[config.mk]
export PLATFORM = asap7
export DESIGN_NAME = fake_module_unit
export DESIGN_NICKNAME = d
export VERILOG_FILES = /design/src/rtl/fake_module_unit.sv
export SDC_FILE = /design/constraint.sdc
export NUM_CORES = 1
export LEC_CHECK = 0
export ABC_CLOCK_PERIOD_IN_PS = 280
export BUFFER_PORTS_ARGS = -buffer_cell BUFx2_ASAP7_75t_R
export CAP_MARGIN = 20
export CORE_AREA = 1.5 1.5 9.2 9.4
export CORNER = TC
export CTS_BUF_LIST = BUFx4_ASAP7_75t_R
export DETAILED_ROUTE_END_ITERATION = 10
export DIE_AREA = 0 0 10.7 10.9
export PLACE_DENSITY = 0.72
export SYNTH_ARGS = -nofsm -noshare
export SYNTH_HDL_FRONTEND = slang
export SYNTH_SLANG_ARGS = --single-unit
[constraint.sdc]
# times in ps, capacitances in fF
create_clock -name clk -period 280 [get_ports clk]
set_input_delay 28 -clock clk [delete_from_list [all_inputs] [get_ports clk]]
set_output_delay 28 -clock clk [all_outputs]
set_load 2 [all_outputs]
[src/rtl/fake_module_unit.sv]
// Observer for a single asynchronous net: synchronises it, reports level and edge
// pulses, counts edges with saturation and flags when the level has been quiet.
module fake_module_unit #(
    parameter int SYNC_STAGES   = 2,
    parameter int CNT_W         = 16,
    parameter int STABLE_CYCLES = 4
) (
    input  logic             clk,
    input  logic             rst_n,
    input  logic             G1,
    input  logic             clear,
    output logic             level_o,
    output logic             rise_o,
    output logic             fall_o,
    output logic [CNT_W-1:0] rise_cnt,
    output logic [CNT_W-1:0] fall_cnt,
    output logic             stable_o
);

    localparam int STAB_W = $clog2(STABLE_CYCLES + 1);
    localparam logic [STAB_W-1:0] STAB_MAX = STAB_W'(STABLE_CYCLES);
    localparam logic [CNT_W-1:0]  CNT_MAX  = {CNT_W{1'b1}};

    logic [SYNC_STAGES-1:0] sync_q, sync_d;
    logic                   prev_q, prev_d;
    logic [CNT_W-1:0]       rise_cnt_q, rise_cnt_d;
    logic [CNT_W-1:0]       fall_cnt_q, fall_cnt_d;
    logic [STAB_W-1:0]      stable_cnt_q, stable_cnt_d;

    function automatic logic [CNT_W-1:0] cnt_sat_inc(input logic [CNT_W-1:0] v);
        return (v == CNT_MAX) ? v : v + CNT_W'(1);
    endfunction

    function automatic logic [STAB_W-1:0] stab_sat_inc(input logic [STAB_W-1:0] v);
        return (v >= STAB_MAX) ? STAB_MAX : v + STAB_W'(1);
    endfunction

    assign level_o  = sync_q[SYNC_STAGES-1];
    assign rise_o   = level_o & ~prev_q;
    assign fall_o   = ~level_o & prev_q;
    assign rise_cnt = rise_cnt_q;
    assign fall_cnt = fall_cnt_q;
    assign stable_o = (stable_cnt_q == STAB_MAX);

    always_comb begin
        sync_d       = {sync_q[SYNC_STAGES-2:0], G1};
        prev_d       = level_o;
        rise_cnt_d   = rise_cnt_q;
        fall_cnt_d   = fall_cnt_q;
        stable_cnt_d = stable_cnt_q;
        // Clear only affects the statistics; the synchroniser keeps running.
        if (clear) begin
            rise_cnt_d   = '0;
            fall_cnt_d   = '0;
            stable_cnt_d = '0;
        end else begin
            if (rise_o) rise_cnt_d = cnt_sat_inc(rise_cnt_q);
            if (fall_o) fall_cnt_d = cnt_sat_inc(fall_cnt_q);
            if (rise_o | fall_o) stable_cnt_d = '0;
            else                 stable_cnt_d = stab_sat_inc(stable_cnt_q);
        end
    end

    always_ff @(posedge clk) begin
        if (!rst_n) begin
            sync_q       <= '0;
            prev_q       <= 1'b0;
            rise_cnt_q   <= '0;
            fall_cnt_q   <= '0;
            stable_cnt_q <= '0;
        end else begin
            sync_q       <= sync_d;
            prev_q       <= prev_d;
            rise_cnt_q   <= rise_cnt_d;
            fall_cnt_q   <= fall_cnt_d;
            stable_cnt_q <= stable_cnt_d;
        end
    end

endmodule

== Word-level counts from Yosys, hierarchy flattened ==
Cells that the tools add are included.
Word-level totals
  bits in registers: 38
  bits in latches: 0
  memory bits (writable): 0
  ROM bits: 0
  input bits: 4
  output and inout port bits: 36
  logic and storage cells: 27
  memories kept: 0
Operators by class
  add/subtract/negate cells: 3
  multipliers: 0
  divide/modulo/power cells: 0
  magnitude comparators: 1
  eq/ne operators: 3
  shifts and indexed selects: 0
  mux-type cells: 1
  bitwise logic cells: 8
  reductions and logical operators: 5
Operators by type and width (number)
  $add A16 B1 Y16 const B: 2
  $eq A16 B16 Y1 const B: 2
  $not A1 Y1: 5
  $reduce_and A2 Y1: 2
  $reduce_or A4 Y1: 1
  $add A3 B1 Y3 const B: 1
  $eq A3 B3 Y1 const B: 1
  $ge A3 B3 Y1 const B: 1
  $mux W3: 1
  $reduce_or A3 Y1: 1
  $and A1 B1 Y1: 2
  $reduce_or A2 Y1: 1
  $or A1 B1 Y1: 1

== Logic depth before layout (Yosys ltp) ==
Gate-level depths: netlist of run 1.
  depth in word-level cells: 4
  depth in mapped cells: 6

== Worst setup path before layout of run 1 ==
No wires, ideal clock.
  path kind: register -> register
  from: reg rise_cnt_q[0], in the netlist rise_cnt[0]
  to: reg rise_cnt_q[15], in the netlist rise_cnt[15]
  library setup time: 21.6 ps
  arrival time: 285.5 ps
  data required time: 258.4 ps
  slack: -27.1 ps
  stages on the path, launching flop included: 7
  buffers on the path: 1
  path through: DFFHQNx1 > BUFx6f > OR5x1 > OR5x1 > OR4x1 > OR3x1 > AOI21x1
On the way
  longest elaborated chain between the ends: 3
  elaborated cells between the ends (all ways): 4
  classes of those cells: 1 x add/sub; 1 x eq/ne; 1 x bitwise; 1 x reduce/logical
RTL lines
  start, declared: RTL line 26  | logic [CNT_W-1:0] rise_cnt_q, rise_cnt_d;
  start signal, assigned: RTL line 74  | rise_cnt_q <= rise_cnt_d;
  branches (longest 3 deep; another with $add A16 B1 Y16)
Parallel ways; which one is timed is not known.
A chain may end at the register's enable or synchronous reset.

== Worst setup path after layout of run 1 ==
  from: reg rise_cnt_q[0], in the netlist rise_cnt[0]
  to: reg rise_cnt_q[9], in the netlist rise_cnt[9]
The elaborated chain is that of the path after synthesis.

==> results_dict.tcl, run 1 <==
set metrics [dict create \
    run_status "complete, but fails checks" \
    failing_checks "negative setup slack" \
    avgRoutedWirePerCell_um 1.464 \
    ir_worst_vdd_mv 2.331 \
    fin_worst_skew_ps 3.116 \
    cp_max_fo 5 \
    synth_xor_area_share_pct 5.638 \
    path_class "reg2reg" \
    flow.area_growth_from_synthesis_pct 30.75 \
    first_pass_iters 2 \
    maxClockFrequency_ghz 3.548 \
    global_route.usage.total_pct 5.359 \
    worstSetupEndpointType "register" \
    synth_top_area_share_pct 43.28 \
    timing.slew.headroom_pct 75.19 \
    clock_path_buffers 2 \
    path_common_cell "OR5x1" \
    initial_core_util_pct 44.16 \
    antenna-diode-count 0 \
    ys_async_sr_fraction_pct 0 \
    route.layer.m2.wl_um 201 \
    io_pins 40 \
    post-route-worst-setup-slack_ps -1.856 \
    grt_pass1_wl_um 821 \
    clk_latency_ps 56 \
    yosys.area_share.adder_pct 0 \
    synth_largest_area_cell "DFFHQNx1" \
    critical_path_buffer_and_inverter_count 1 \
    grt_setup_unrepaired "yes" \
    synth_nets 204 \
    slew_violations 0 \
    route.m3.wl_um 230 \
    sink_count 38 \
    setup.worst_path.start_class "register" \
    grt_start_max_net_pins 21 \
    finalSetupViolations 1 \
    core_region_area_um2 57.97 \
    synthesis.instances 200 \
    chipWidth_um 10.70 \
    period_share_pct 100.7 \
    cts_tree "built" \
    route.vias.total 1948 \
    grt_remaining_overflow 0 \
    timing_hold_violations_final 0 \
    timing_worst_slew_pin_value_ps 79.39 \
    crit_path_cell_trace "OR5x1, OR5x1, BUFx3, OR4x1, NAND2x1, OA211x2" \
    cts_resized 0 \
    detailed_place_hpwl_um 388 \
    post_route_cells_drive_above_1_share_pct 42.81 \
    critical_path.max_stage_delay_ps 56 \
    placement_rows 28 \
    ant_nets 0 \
    drtIter0Drc 34 \
    cp.arrival_ps 326 \
    synth_cell_types 24 \
    layout.area.seq_um2 11.08 \
    p_leak_uw 0.03529 \
    yosys-top-cells-count "INVx1 (42), DFFHQNx1 (38), OR4x1 (19), OAI21x1 (12), AND2x2 (11)" \
    synth-seq-area-share_pct 43.28 \
    power-per-cell-area_nw_per_um2 7913 \
    worst_setup_hold_path_clk_slew_ps 24 \
    routed_via_density 5.832 \
    syn-mean-instance-area_um2 0.1280 \
    kind_of_cell_adding_the_most_delay_to_the_critical_path "simple AND/OR/NAND/NOR gates" \
    mappedNetlistArea_um2 25.60 \
    m4RoutedLength_um 38 \
    synth_compound_area_share_pct 12.81 \
    count_of_nets_after_finishing 281 \
    cp.required_ps 325 \
    routed_wl_um 489 \
    cts-root-buf "BUFx4" \
    multi_input_comb_area_um2 12.17 \
    dominant_combinational_cell_family_by_area_after_synthesis "simple AND/OR/NAND/NOR gates" \
    fillCellCount 325 \
    hold_class "in2reg" \
    fp.dieArea_um2 116.6 \
    grt_pass1_vias 1869 \
    postSynth.topFlopCell "DFFHQNx1" \
    final_period_minus_worst_setup_slack_ps 281.9 \
    port-buffer-count 39 \
    final.setup.tns_ps -1.856 \
    synth-simple-area-share_pct 29.10 \
    number_of_h_tree_levels 2 \
    critical_path.slowest_cell "DFFHQNx1" \
    ys_ff_latch 38 \
    drc 0 \
    post_synth_main_area_contributors "DFFHQNx1 (43%), OR4x1 (7.6%), INVx1 (7.2%), OAI21x1 (5.5%), XNOR2x2 (5.0%)" \
    synthMostInstantiatedCell "INVx1" \
    place.gp.congestion 0.5089 \
    die_y_um 10.90 \
    cts_made_buffers 5 \
    total_power_of_the_final_layout_uw 264.9 \
    max-cap-violations 0 \
    total_number_of_yosys_warnings 1 \
]
[timing repair]
| action | in CTS | in global routing |
|---|---|---|
| pin swaps | 5 | 1 |
| gates cloned | 0 | 0 |
| endpoints found under the hold margin | 3 | 0 |
| endpoints found under the setup margin | 4 | 7 |
| setup buffers | 1 | 1 |
| hold buffers | 3 | 0 |
[state kept, by name, summed over array words and instances, names as in the netlist]
| register | flops |
|---|---|
| fall_cnt | 16 |
| prev_q | 1 |
| rise_cnt | 16 |
| stable_cnt_q | 3 |
| sync_q | 2 |
[worst min-delay path: stages]
cell and delay, ps:
BUFx2 15, BUFx2 19, AND2x2 19
[stage by stage]
step | utilization (%) | setup WS, ps | std cells | hold WS (ps) | instance area [um2]
floorplan | - | -18.83 | 200 | 34.05 | 25.60
global placement | 55.84 | -8.627 | 321 | 50.54 | 32.37
detailed placement | 55.84 | -11.74 | 321 | 50.81 | 32.37
CTS | 57.60 | -6.375 | 333 | 8.294 | 33.39
global route | 57.75 | -5.797 | 334 | 8.447 | 33.48
finish | 57.75 | -1.856 | 334 | 9.510 | 33.48
[where the power goes]
group | leakage, uW | switching, uW | total (uW) | internal [uW]
combinational | 0.0262 | 6.59 | 11.6 | 5.02
clock | 0.000801 | 55.7 | 91.6 | 35.9
sequential | 0.00833 | 0.933 | 162 | 161
total | 0.0353 | 63.2 | 265 | 202
[worst paths after layout]
| check | slack (ps) | from | cells past startpoint | to |
|---|---|---|---|---|
| worst min-delay path | 10 | rst_n | 3 | prev_q$_SDFF_PN0_ |
| worst max register to register | -2 | rise_cnt[0]$_SDFFE_PP0P_ | 6 | rise_cnt[9]$_SDFFE_PP0P_ |
| worst min register to register | 61 | sync_q[0]$_SDFF_PN0_ | 2 | sync_q[1]$_SDFF_PN0_ |
| worst max-delay path | -2 | rise_cnt[0]$_SDFFE_PP0P_ | 6 | rise_cnt[9]$_SDFFE_PP0P_ |
[cell families after synthesis]
| group | count (synthesis) |
|---|---|
| AOI/OAI and AO/OA | 29 |
| buffers and inverters | 48 |
| DFF | 38 |
| and+or+nand+nor | 76 |
| xor gates and xnor gates | 9 |
[cell type report]
type,count,area share (%)
Clock inverter,3,0.6098
Timing Repair Buffer,76,18.03
Tap cell,56,4.878
Sequential cell,38,33.10
Clock buffer,5,1.524
Multi-Input combinational cell,114,36.37
Inverter,42,5.488
[cell usage in the layout, fill, tap and decap left out]
cell type / netlist / final
INVx4: 0 / 1
AOI21x1: 5 / 5
AND2x4: 1 / 1
AND2x2: 11 / 11
AND3x2: 1 / 1
OA211x2: 7 / 7
NOR3x1: 3 / 3
BUFx4: 0 / 5
OA21x2: 3 / 3
AND3x1: 10 / 10
NAND2x1: 9 / 9
INVx1: 42 / 42
XOR2x2: 1 / 1
BUFx3: 0 / 34
OR3x1: 6 / 6
OR5x1: 5 / 5
OAI21x1: 12 / 12
XNOR2x2: 8 / 8
AND5x1: 2 / 2
DFFHQNx1: 38 / 38
AO21x1: 2 / 2
AND4x1: 2 / 2
OR2x2: 3 / 3
NOR2x1: 4 / 4
OR4x1: 19 / 19
BUFx2: 5 / 42
INVx2: 0 / 2
[routing by layer]
metal	global-route usage, %	vias up	share of wire, %
M6	0	0	0
M3	10.09	89	47
M4	1.796	26	7.8
M7	0	-	0
M5	2.169	0	3.7
M1	-	824	-
M2	12.10	1009	41
(Power assumes the default switching activity.)
==> run 2: changes to the inputs <==
--- a/config.mk
+++ b/config.mk
@@ -13,7 +13,7 @@
 export CTS_BUF_LIST = BUFx4_ASAP7_75t_R
 export DETAILED_ROUTE_END_ITERATION = 10
 export DIE_AREA = 0 0 10.7 10.9
-export PLACE_DENSITY = 0.72
+export PLACE_DENSITY_LB_ADDON = 0.2
 export SYNTH_ARGS = -nofsm -noshare
 export SYNTH_HDL_FRONTEND = slang
 export SYNTH_SLANG_ARGS = --single-unit
==> run 2 against run 1 <==
Effect of this change:
- the flow now finishes without violations
- sequential share of layout area fell by 0.24 points
- global-route usage fell by 0.077 points
- worst setup slack improved by 4.2 ps
- cell area rose by 0.74%
- hold slack improved by 1.9 ps
- critical path depth did not move
- clock power rose by 1%
- routed wire length fell by 1.6%
==> results_dict.tcl, run 2 (synthesis results as in run 1) <==
set metrics [dict create \
    run_status "complete, no violations" \
    fin_worst_skew_ps 3.600 \
    hold-worst-slack_ps 11.37 \
    initial_core_util_pct 44.16 \
    grt_pass1_wl_um 813 \
    sink_count 38 \
    flow.area_growth_from_synthesis_pct 31.72 \
    grt_start_max_net_pins 18 \
    drc 0 \
    worst_setup_hold_path_clk_slew_ps 23 \
    avgRoutedWirePerCell_um 1.432 \
    p_leak_uw 0.03596 \
    cp_max_fo 5 \
    critical_path_buffer_and_inverter_count 1 \
    place.gp.congestion 0.5109 \
    finalSetupViolations 0 \
    kind_of_cell_adding_the_most_delay_to_the_critical_path "simple AND/OR/NAND/NOR gates" \
    core_region_area_um2 57.97 \
    placement_rows 28 \
    fp.dieArea_um2 116.6 \
    critical_path.max_stage_delay_ps 55 \
    cp.arrival_ps 322 \
    io_pins 40 \
    number_of_h_tree_levels 2 \
    power-per-cell-area_nw_per_um2 7873 \
    clk_latency_ps 56 \
    timing.slew.headroom_pct 78.42 \
    final.setup.tns_ps 0 \
    place.detailed.instances 321 \
    worstSetupEndpointType "register" \
    grt_setup_unrepaired "yes" \
    post_route_cells_drive_above_1_share_pct 43.21 \
    antenna-diode-count 0 \
    max-cap-violations 0 \
    period_share_pct 99.15 \
    path_common_cell "OR5x1" \
    maxClockFrequency_ghz 3.602 \
    first_pass_iters 2 \
    port-buffer-count 39 \
    routed_wl_um 481 \
    path_class "reg2reg" \
    final_period_minus_worst_setup_slack_ps 277.6 \
    timing_worst_slew_pin_value_ps 69.04 \
    critical_path.slowest_cell "DFFHQNx1" \
    chipWidth_um 10.70 \
    timing_hold_violations_final 0 \
    count_of_nets_after_finishing 283 \
    crit_path_cell_trace "OR5x1, OR5x1, BUFx6f, OR4x1, XNOR2x2, AND2x2" \
    stdcell_count 336 \
    cts-root-buf "BUFx4" \
    layout.cells.most_common_list "INVx1 (42), BUFx2 (42), DFFHQNx1 (38), BUFx3 (35), OR4x1 (19)" \
    cts_made_buffers 5 \
    grt_remaining_overflow 0 \
    hold_class "in2reg" \
    setup.worst_path.start_class "register" \
    die_y_um 10.90 \
    drtIter0Drc 24 \
    cts_tree "built" \
    slew_violations 0 \
    route.vias.total 1921 \
    total_power_of_the_final_layout_uw 265.5 \
    ir_worst_vdd_mv 2.116 \
    ant_nets 0 \
    cp.required_ps 324 \
    routed_via_density 5.717 \
    final_util_pct 58.17 \
    grt_pass1_vias 1860 \
    global_route.usage.total_pct 5.282 \
    detailed_place_hpwl_um 383.3 \
    clock_path_buffers 2 \
]
-- run 2: cell count changes in the layout (fill, tap and decap cells not counted) --
cell	delta
BUFx4	+1
BUFx6f	+1
BUFx3	+1
INVx4	-1
-- run 2: timing repair --
item / CTS / global route
hold buffers: 3 / 0
pin swaps: 3 / 3
setup buffers: 3 / 1
setup endpoints to repair: 4 / 6
gates resized for setup: 0 / 0
endpoints found under the hold margin: 3 / 0
-- run 2: layout make-up --
cell class | count | area (um2)
Clock buffer | 6 | 0.6124
Clock inverter | 2 | 0.1166
Fill cell | 307 | 24.25
Inverter | 42 | 1.837
Multi-Input combinational cell | 114 | 12.17
Sequential cell | 38 | 11.08
Tap cell | 56 | 1.633
Timing Repair Buffer | 78 | 6.269
-- run 2: per-layer routing --
| metal | share of wire [%] | up-vias | global-route usage, % | wire, um |
|---|---|---|---|---|
| M7 | 0 | - | 0 | 0 |
| M6 | 0 | 0 | 0 | 0 |
| M5 | 3.5 | 0 | 1.714 | 17 |
| M4 | 7.5 | 25 | 2.360 | 36 |
| M3 | 46 | 82 | 9.801 | 223 |
| M2 | 42 | 986 | 11.97 | 204 |
| M1 | - | 828 | - | - |
-- run 2: path summary, 6_finish.rpt --
| path | from | endpoint | slack [ps] | cells past startpoint |
|---|---|---|---|---|
| max | rise_cnt[3]$_SDFFE_PP0P_ | rise_cnt[11]$_SDFFE_PP0P_ | 2 | 6 |
| max reg2reg | rise_cnt[3]$_SDFFE_PP0P_ | rise_cnt[11]$_SDFFE_PP0P_ | 2 | 6 |
| min | rst_n | prev_q$_SDFF_PN0_ | 11 | 3 |
| min reg2reg | rise_cnt[15]$_SDFFE_PP0P_ | rise_cnt[15]$_SDFFE_PP0P_ | 57 | 1 |
-- run 2: through the flow --
step,worst slack [ps],area [um2]
floorplan,-18.83,25.60
global placement,-11.11,32.37
detailed placement,-17.98,32.37
CTS,-2.409,33.64
global route,-3.192,33.72
finish,2.375,33.72
-- run 2: report_power, final --
| group | internal, uW | switching, uW |
|---|---|---|
| combinational | 4.88 | 6.47 |
| clock | 40.4 | 52.1 |
| sequential | 161 | 0.891 |
| total | 206 | 59.4 |
-- run 2: worst register-to-register path, stage by stage, from the launching register on --
cell and delay, ps:
DFFHQNx1 55, OR5x1 52, OR5x1 48, BUFx6f 24
OR4x1 37, XNOR2x2 31, AND2x2 19
==> run 3: changes to the inputs <==
--- a/config.mk
+++ b/config.mk
@@ -5,9 +5,11 @@
 export SDC_FILE = /design/constraint.sdc
 export NUM_CORES = 1
 export LEC_CHECK = 0
-export ABC_CLOCK_PERIOD_IN_PS = 280
+export ABC_CLOCK_PERIOD_IN_PS = 345
 export BUFFER_PORTS_ARGS = -buffer_cell BUFx2_ASAP7_75t_R
 export CAP_MARGIN = 20
+export CELL_PAD_IN_SITES_DETAIL_PLACEMENT = 0
+export CELL_PAD_IN_SITES_GLOBAL_PLACEMENT = 1
 export CORE_AREA = 1.5 1.5 9.2 9.4
 export CORNER = TC
 export CTS_BUF_LIST = BUFx4_ASAP7_75t_R
==> constraint.sdc (replaced) <==
# times in ps, capacitances in fF
create_clock -name clk -period 345 [get_ports clk]
set_input_delay 34.5 -clock clk [delete_from_list [all_inputs] [get_ports clk]]
set_output_delay 34.5 -clock clk [all_outputs]
set_load 2 [all_outputs]
==> run 3 against run 2 <==
Effect of this change:
- non-clock buffer count shrank 34
- worst setup slack gained 27 ps
- sequential power fell by 19%
- global-route usage down 0.42 points
- power shrank 19%
- fmax is 12% lower
- first-iteration DRC count is 4.2% lower
- hold slack got worse by 11 ps
- via count down 5.5%
- clock skew down 0.60 ps
- routed wire length is 5.0% lower
- sequential cell count is the same
- critical path type unchanged
- largest power group unchanged
==> results_dict.tcl, run 3 (synthesis results as in run 1) <==
set metrics [dict create \
    hold_path_depth 2 \
    grt_setup_unrepaired "no" \
    final_util_pct 52.99 \
    cts_tree "built" \
    avgRoutedWirePerCell_um 1.513 \
    count_of_nets_after_finishing 249 \
    rr_startpoint "rise_cnt[3]$_SDFFE_PP0P_" \
    fp.dieArea_um2 116.6 \
    max-cap-violations 0 \
    critical_path_buffer_and_inverter_count 0 \
    ant_nets 0 \
    antenna-diode-count 0 \
    drtIter0Drc 23 \
    layout_commonest_cell "INVx1" \
    place_area_um2 29.92 \
    detailed_place_hpwl_um 349.2 \
    fin_worst_skew_ps 3.001 \
    hold_class "in2reg" \
    io_pins 40 \
    grt_pass1_wl_um 742 \
    worstRegToRegCells 5 \
    final.setup.tns_ps 0 \
    holdCritStartpoint "rst_n" \
    cts-root-buf "BUFx4" \
    rr_endpoint "rise_cnt[15]$_SDFFE_PP0P_" \
    p_leak_uw 0.02913 \
    number_of_h_tree_levels 2 \
    route.vias.total 1816 \
    route.m3.wl_um 202 \
    core_region_area_um2 57.97 \
    chipWidth_um 10.70 \
    fillCellCount 337 \
    ir_worst_vdd_mv 1.748 \
    critical_path.max_stage_delay_ps 69 \
    run_status "complete, no violations" \
    routed_wl_um 457 \
    die_y_um 10.90 \
    global_route.usage.total_pct 4.864 \
    grt_pass1_vias 1659 \
    drc 0 \
    timing.reg2reg.setup_slack_ps 29 \
    grt_use_m3_pct 8.922 \
    placement_rows 28 \
    path_class "reg2reg" \
    power-per-cell-area_nw_per_um2 6966 \
    preCtsSetupSlack_ps 30.32 \
    cp.required_ps 387 \
    holdPathEnd "sync_q[1]$_SDFF_PN0_" \
    worst_setup_hold_path_clk_slew_ps 22 \
    total_power_of_the_final_layout_uw 214.0 \
    route.layer.m2.wl_um 198 \
    post-route-worst-setup-slack_ps 29.40 \
    postCtsHoldBufs 1 \
    final_period_minus_worst_setup_slack_ps 315.6 \
    critical_path.slowest_cell "OR5x1" \
    global_route.usage.m2_pct 10.66 \
    clk_latency_ps 55 \
    worstSetupEndpointType "register" \
    period_share_pct 91.48 \
    clock_path_buffers 2 \
    cp_max_fo 6 \
    maxClockFrequency_ghz 3.169 \
    path_common_cell "OR5x1" \
    cts_made_buffers 5 \
    sink_count 38 \
    initial_core_util_pct 44.16 \
    setup.worst_path.start_class "register" \
    cts_resized 0 \
    post_route_cells_drive_above_1_share_pct 35.37 \
    port-buffer-count 39 \
    grt_remaining_overflow 0 \
    crit_path_cell_trace "OR5x1, OR5x1, OR4x1, OR3x1, AOI21x1" \
    finalSetupViolations 0 \
    timing.slew.headroom_pct 64.79 \
    first_pass_iters 2 \
    busiest_layer "M2" \
    timing_worst_slew_pin_value_ps 112.7 \
    flow.area_growth_from_synthesis_pct 19.99 \
    grt_start_max_net_pins 32 \
    routed_via_density 6.013 \
    kind_of_cell_adding_the_most_delay_to_the_critical_path "simple AND/OR/NAND/NOR gates" \
    timing_hold_violations_final 0 \
    final_cell_area_um2 30.72 \
    cts_setup_buffers 0 \
    layout.cells.most_common_list "INVx1 (42), BUFx2 (40), DFFHQNx1 (38), OR4x1 (19), OAI21x1 (12)" \
    slew_violations 0 \
    place.gp.congestion 0.5187 \
    m4RoutedLength_um 39 \
    gr_util_m4_pct 2.712 \
    cp.arrival_ps 357 \
]
==> run 3: cell count changes in the layout (fill, tap and decap cells not counted) <==
cell / before / now
BUFx2: 42 / 40
BUFx3: 35 / 4
BUFx6f: 1 / 0
==> run 3: layout make-up <==
| type | count | area [um2] | share of cell area, % |
|---|---|---|---|
| flip-flops and latches | 38 | 11.08 | 36.07 |
| repair buffers | 44 | 3.266 | 10.63 |
| clock inverters | 2 | 0.1166 | 0.3797 |
| well taps | 56 | 1.633 | 5.316 |
| multi-input cells | 114 | 12.17 | 39.63 |
| inverters | 42 | 1.837 | 5.980 |
| clock buffers | 6 | 0.6124 | 1.993 |
==> run 3: worst max-delay path by stage <==
stage,cells after the start,to,slack (ps),start
final,5,rise_cnt[15]$_SDFFE_PP0P_,29,rise_cnt[3]$_SDFFE_PP0P_
after global routing,5,rise_cnt[15]$_SDFFE_PP0P_,22,rise_cnt[3]$_SDFFE_PP0P_
after CTS,5,rise_cnt[15]$_SDFFE_PP0P_,30,rise_cnt[3]$_SDFFE_PP0P_
after detailed placement,5,rise_cnt[15]$_SDFFE_PP0P_,30,rise_cnt[3]$_SDFFE_PP0P_
after global placement,5,rise_cnt[13]$_SDFFE_PP0P_,32,rise_cnt[3]$_SDFFE_PP0P_
after floorplan,6,rise_cnt[15]$_SDFFE_PP0P_,38,rise_cnt[0]$_SDFFE_PP0P_
==> run 3: where the power goes <==
part | internal, uW | total (uW) | switching [uW]
Sequential | 130 | 131 | 0.837
Combinational | 2.99 | 7.90 | 4.89
Clock | 32.8 | 74.8 | 42.0
==> run 3: through the flow <==
stage	cells	hold slack, ps
2_1_floorplan	200	40.55
3_3_place_gp	293	57.17
3_5_place_dp	293	57.53
4_1_cts	302	0.4032
5_1_grt	302	0.04150
6_report	302	0.7735
==> run 3: per-layer routing <==
metal  share of wire (%)  vias to the layer above
M1                     -                      760
M2                    43                      946
M3                    44                       85
M4                   8.5                       25
M5                   3.5                        0
M6                     0                        0
M7                     0                        -
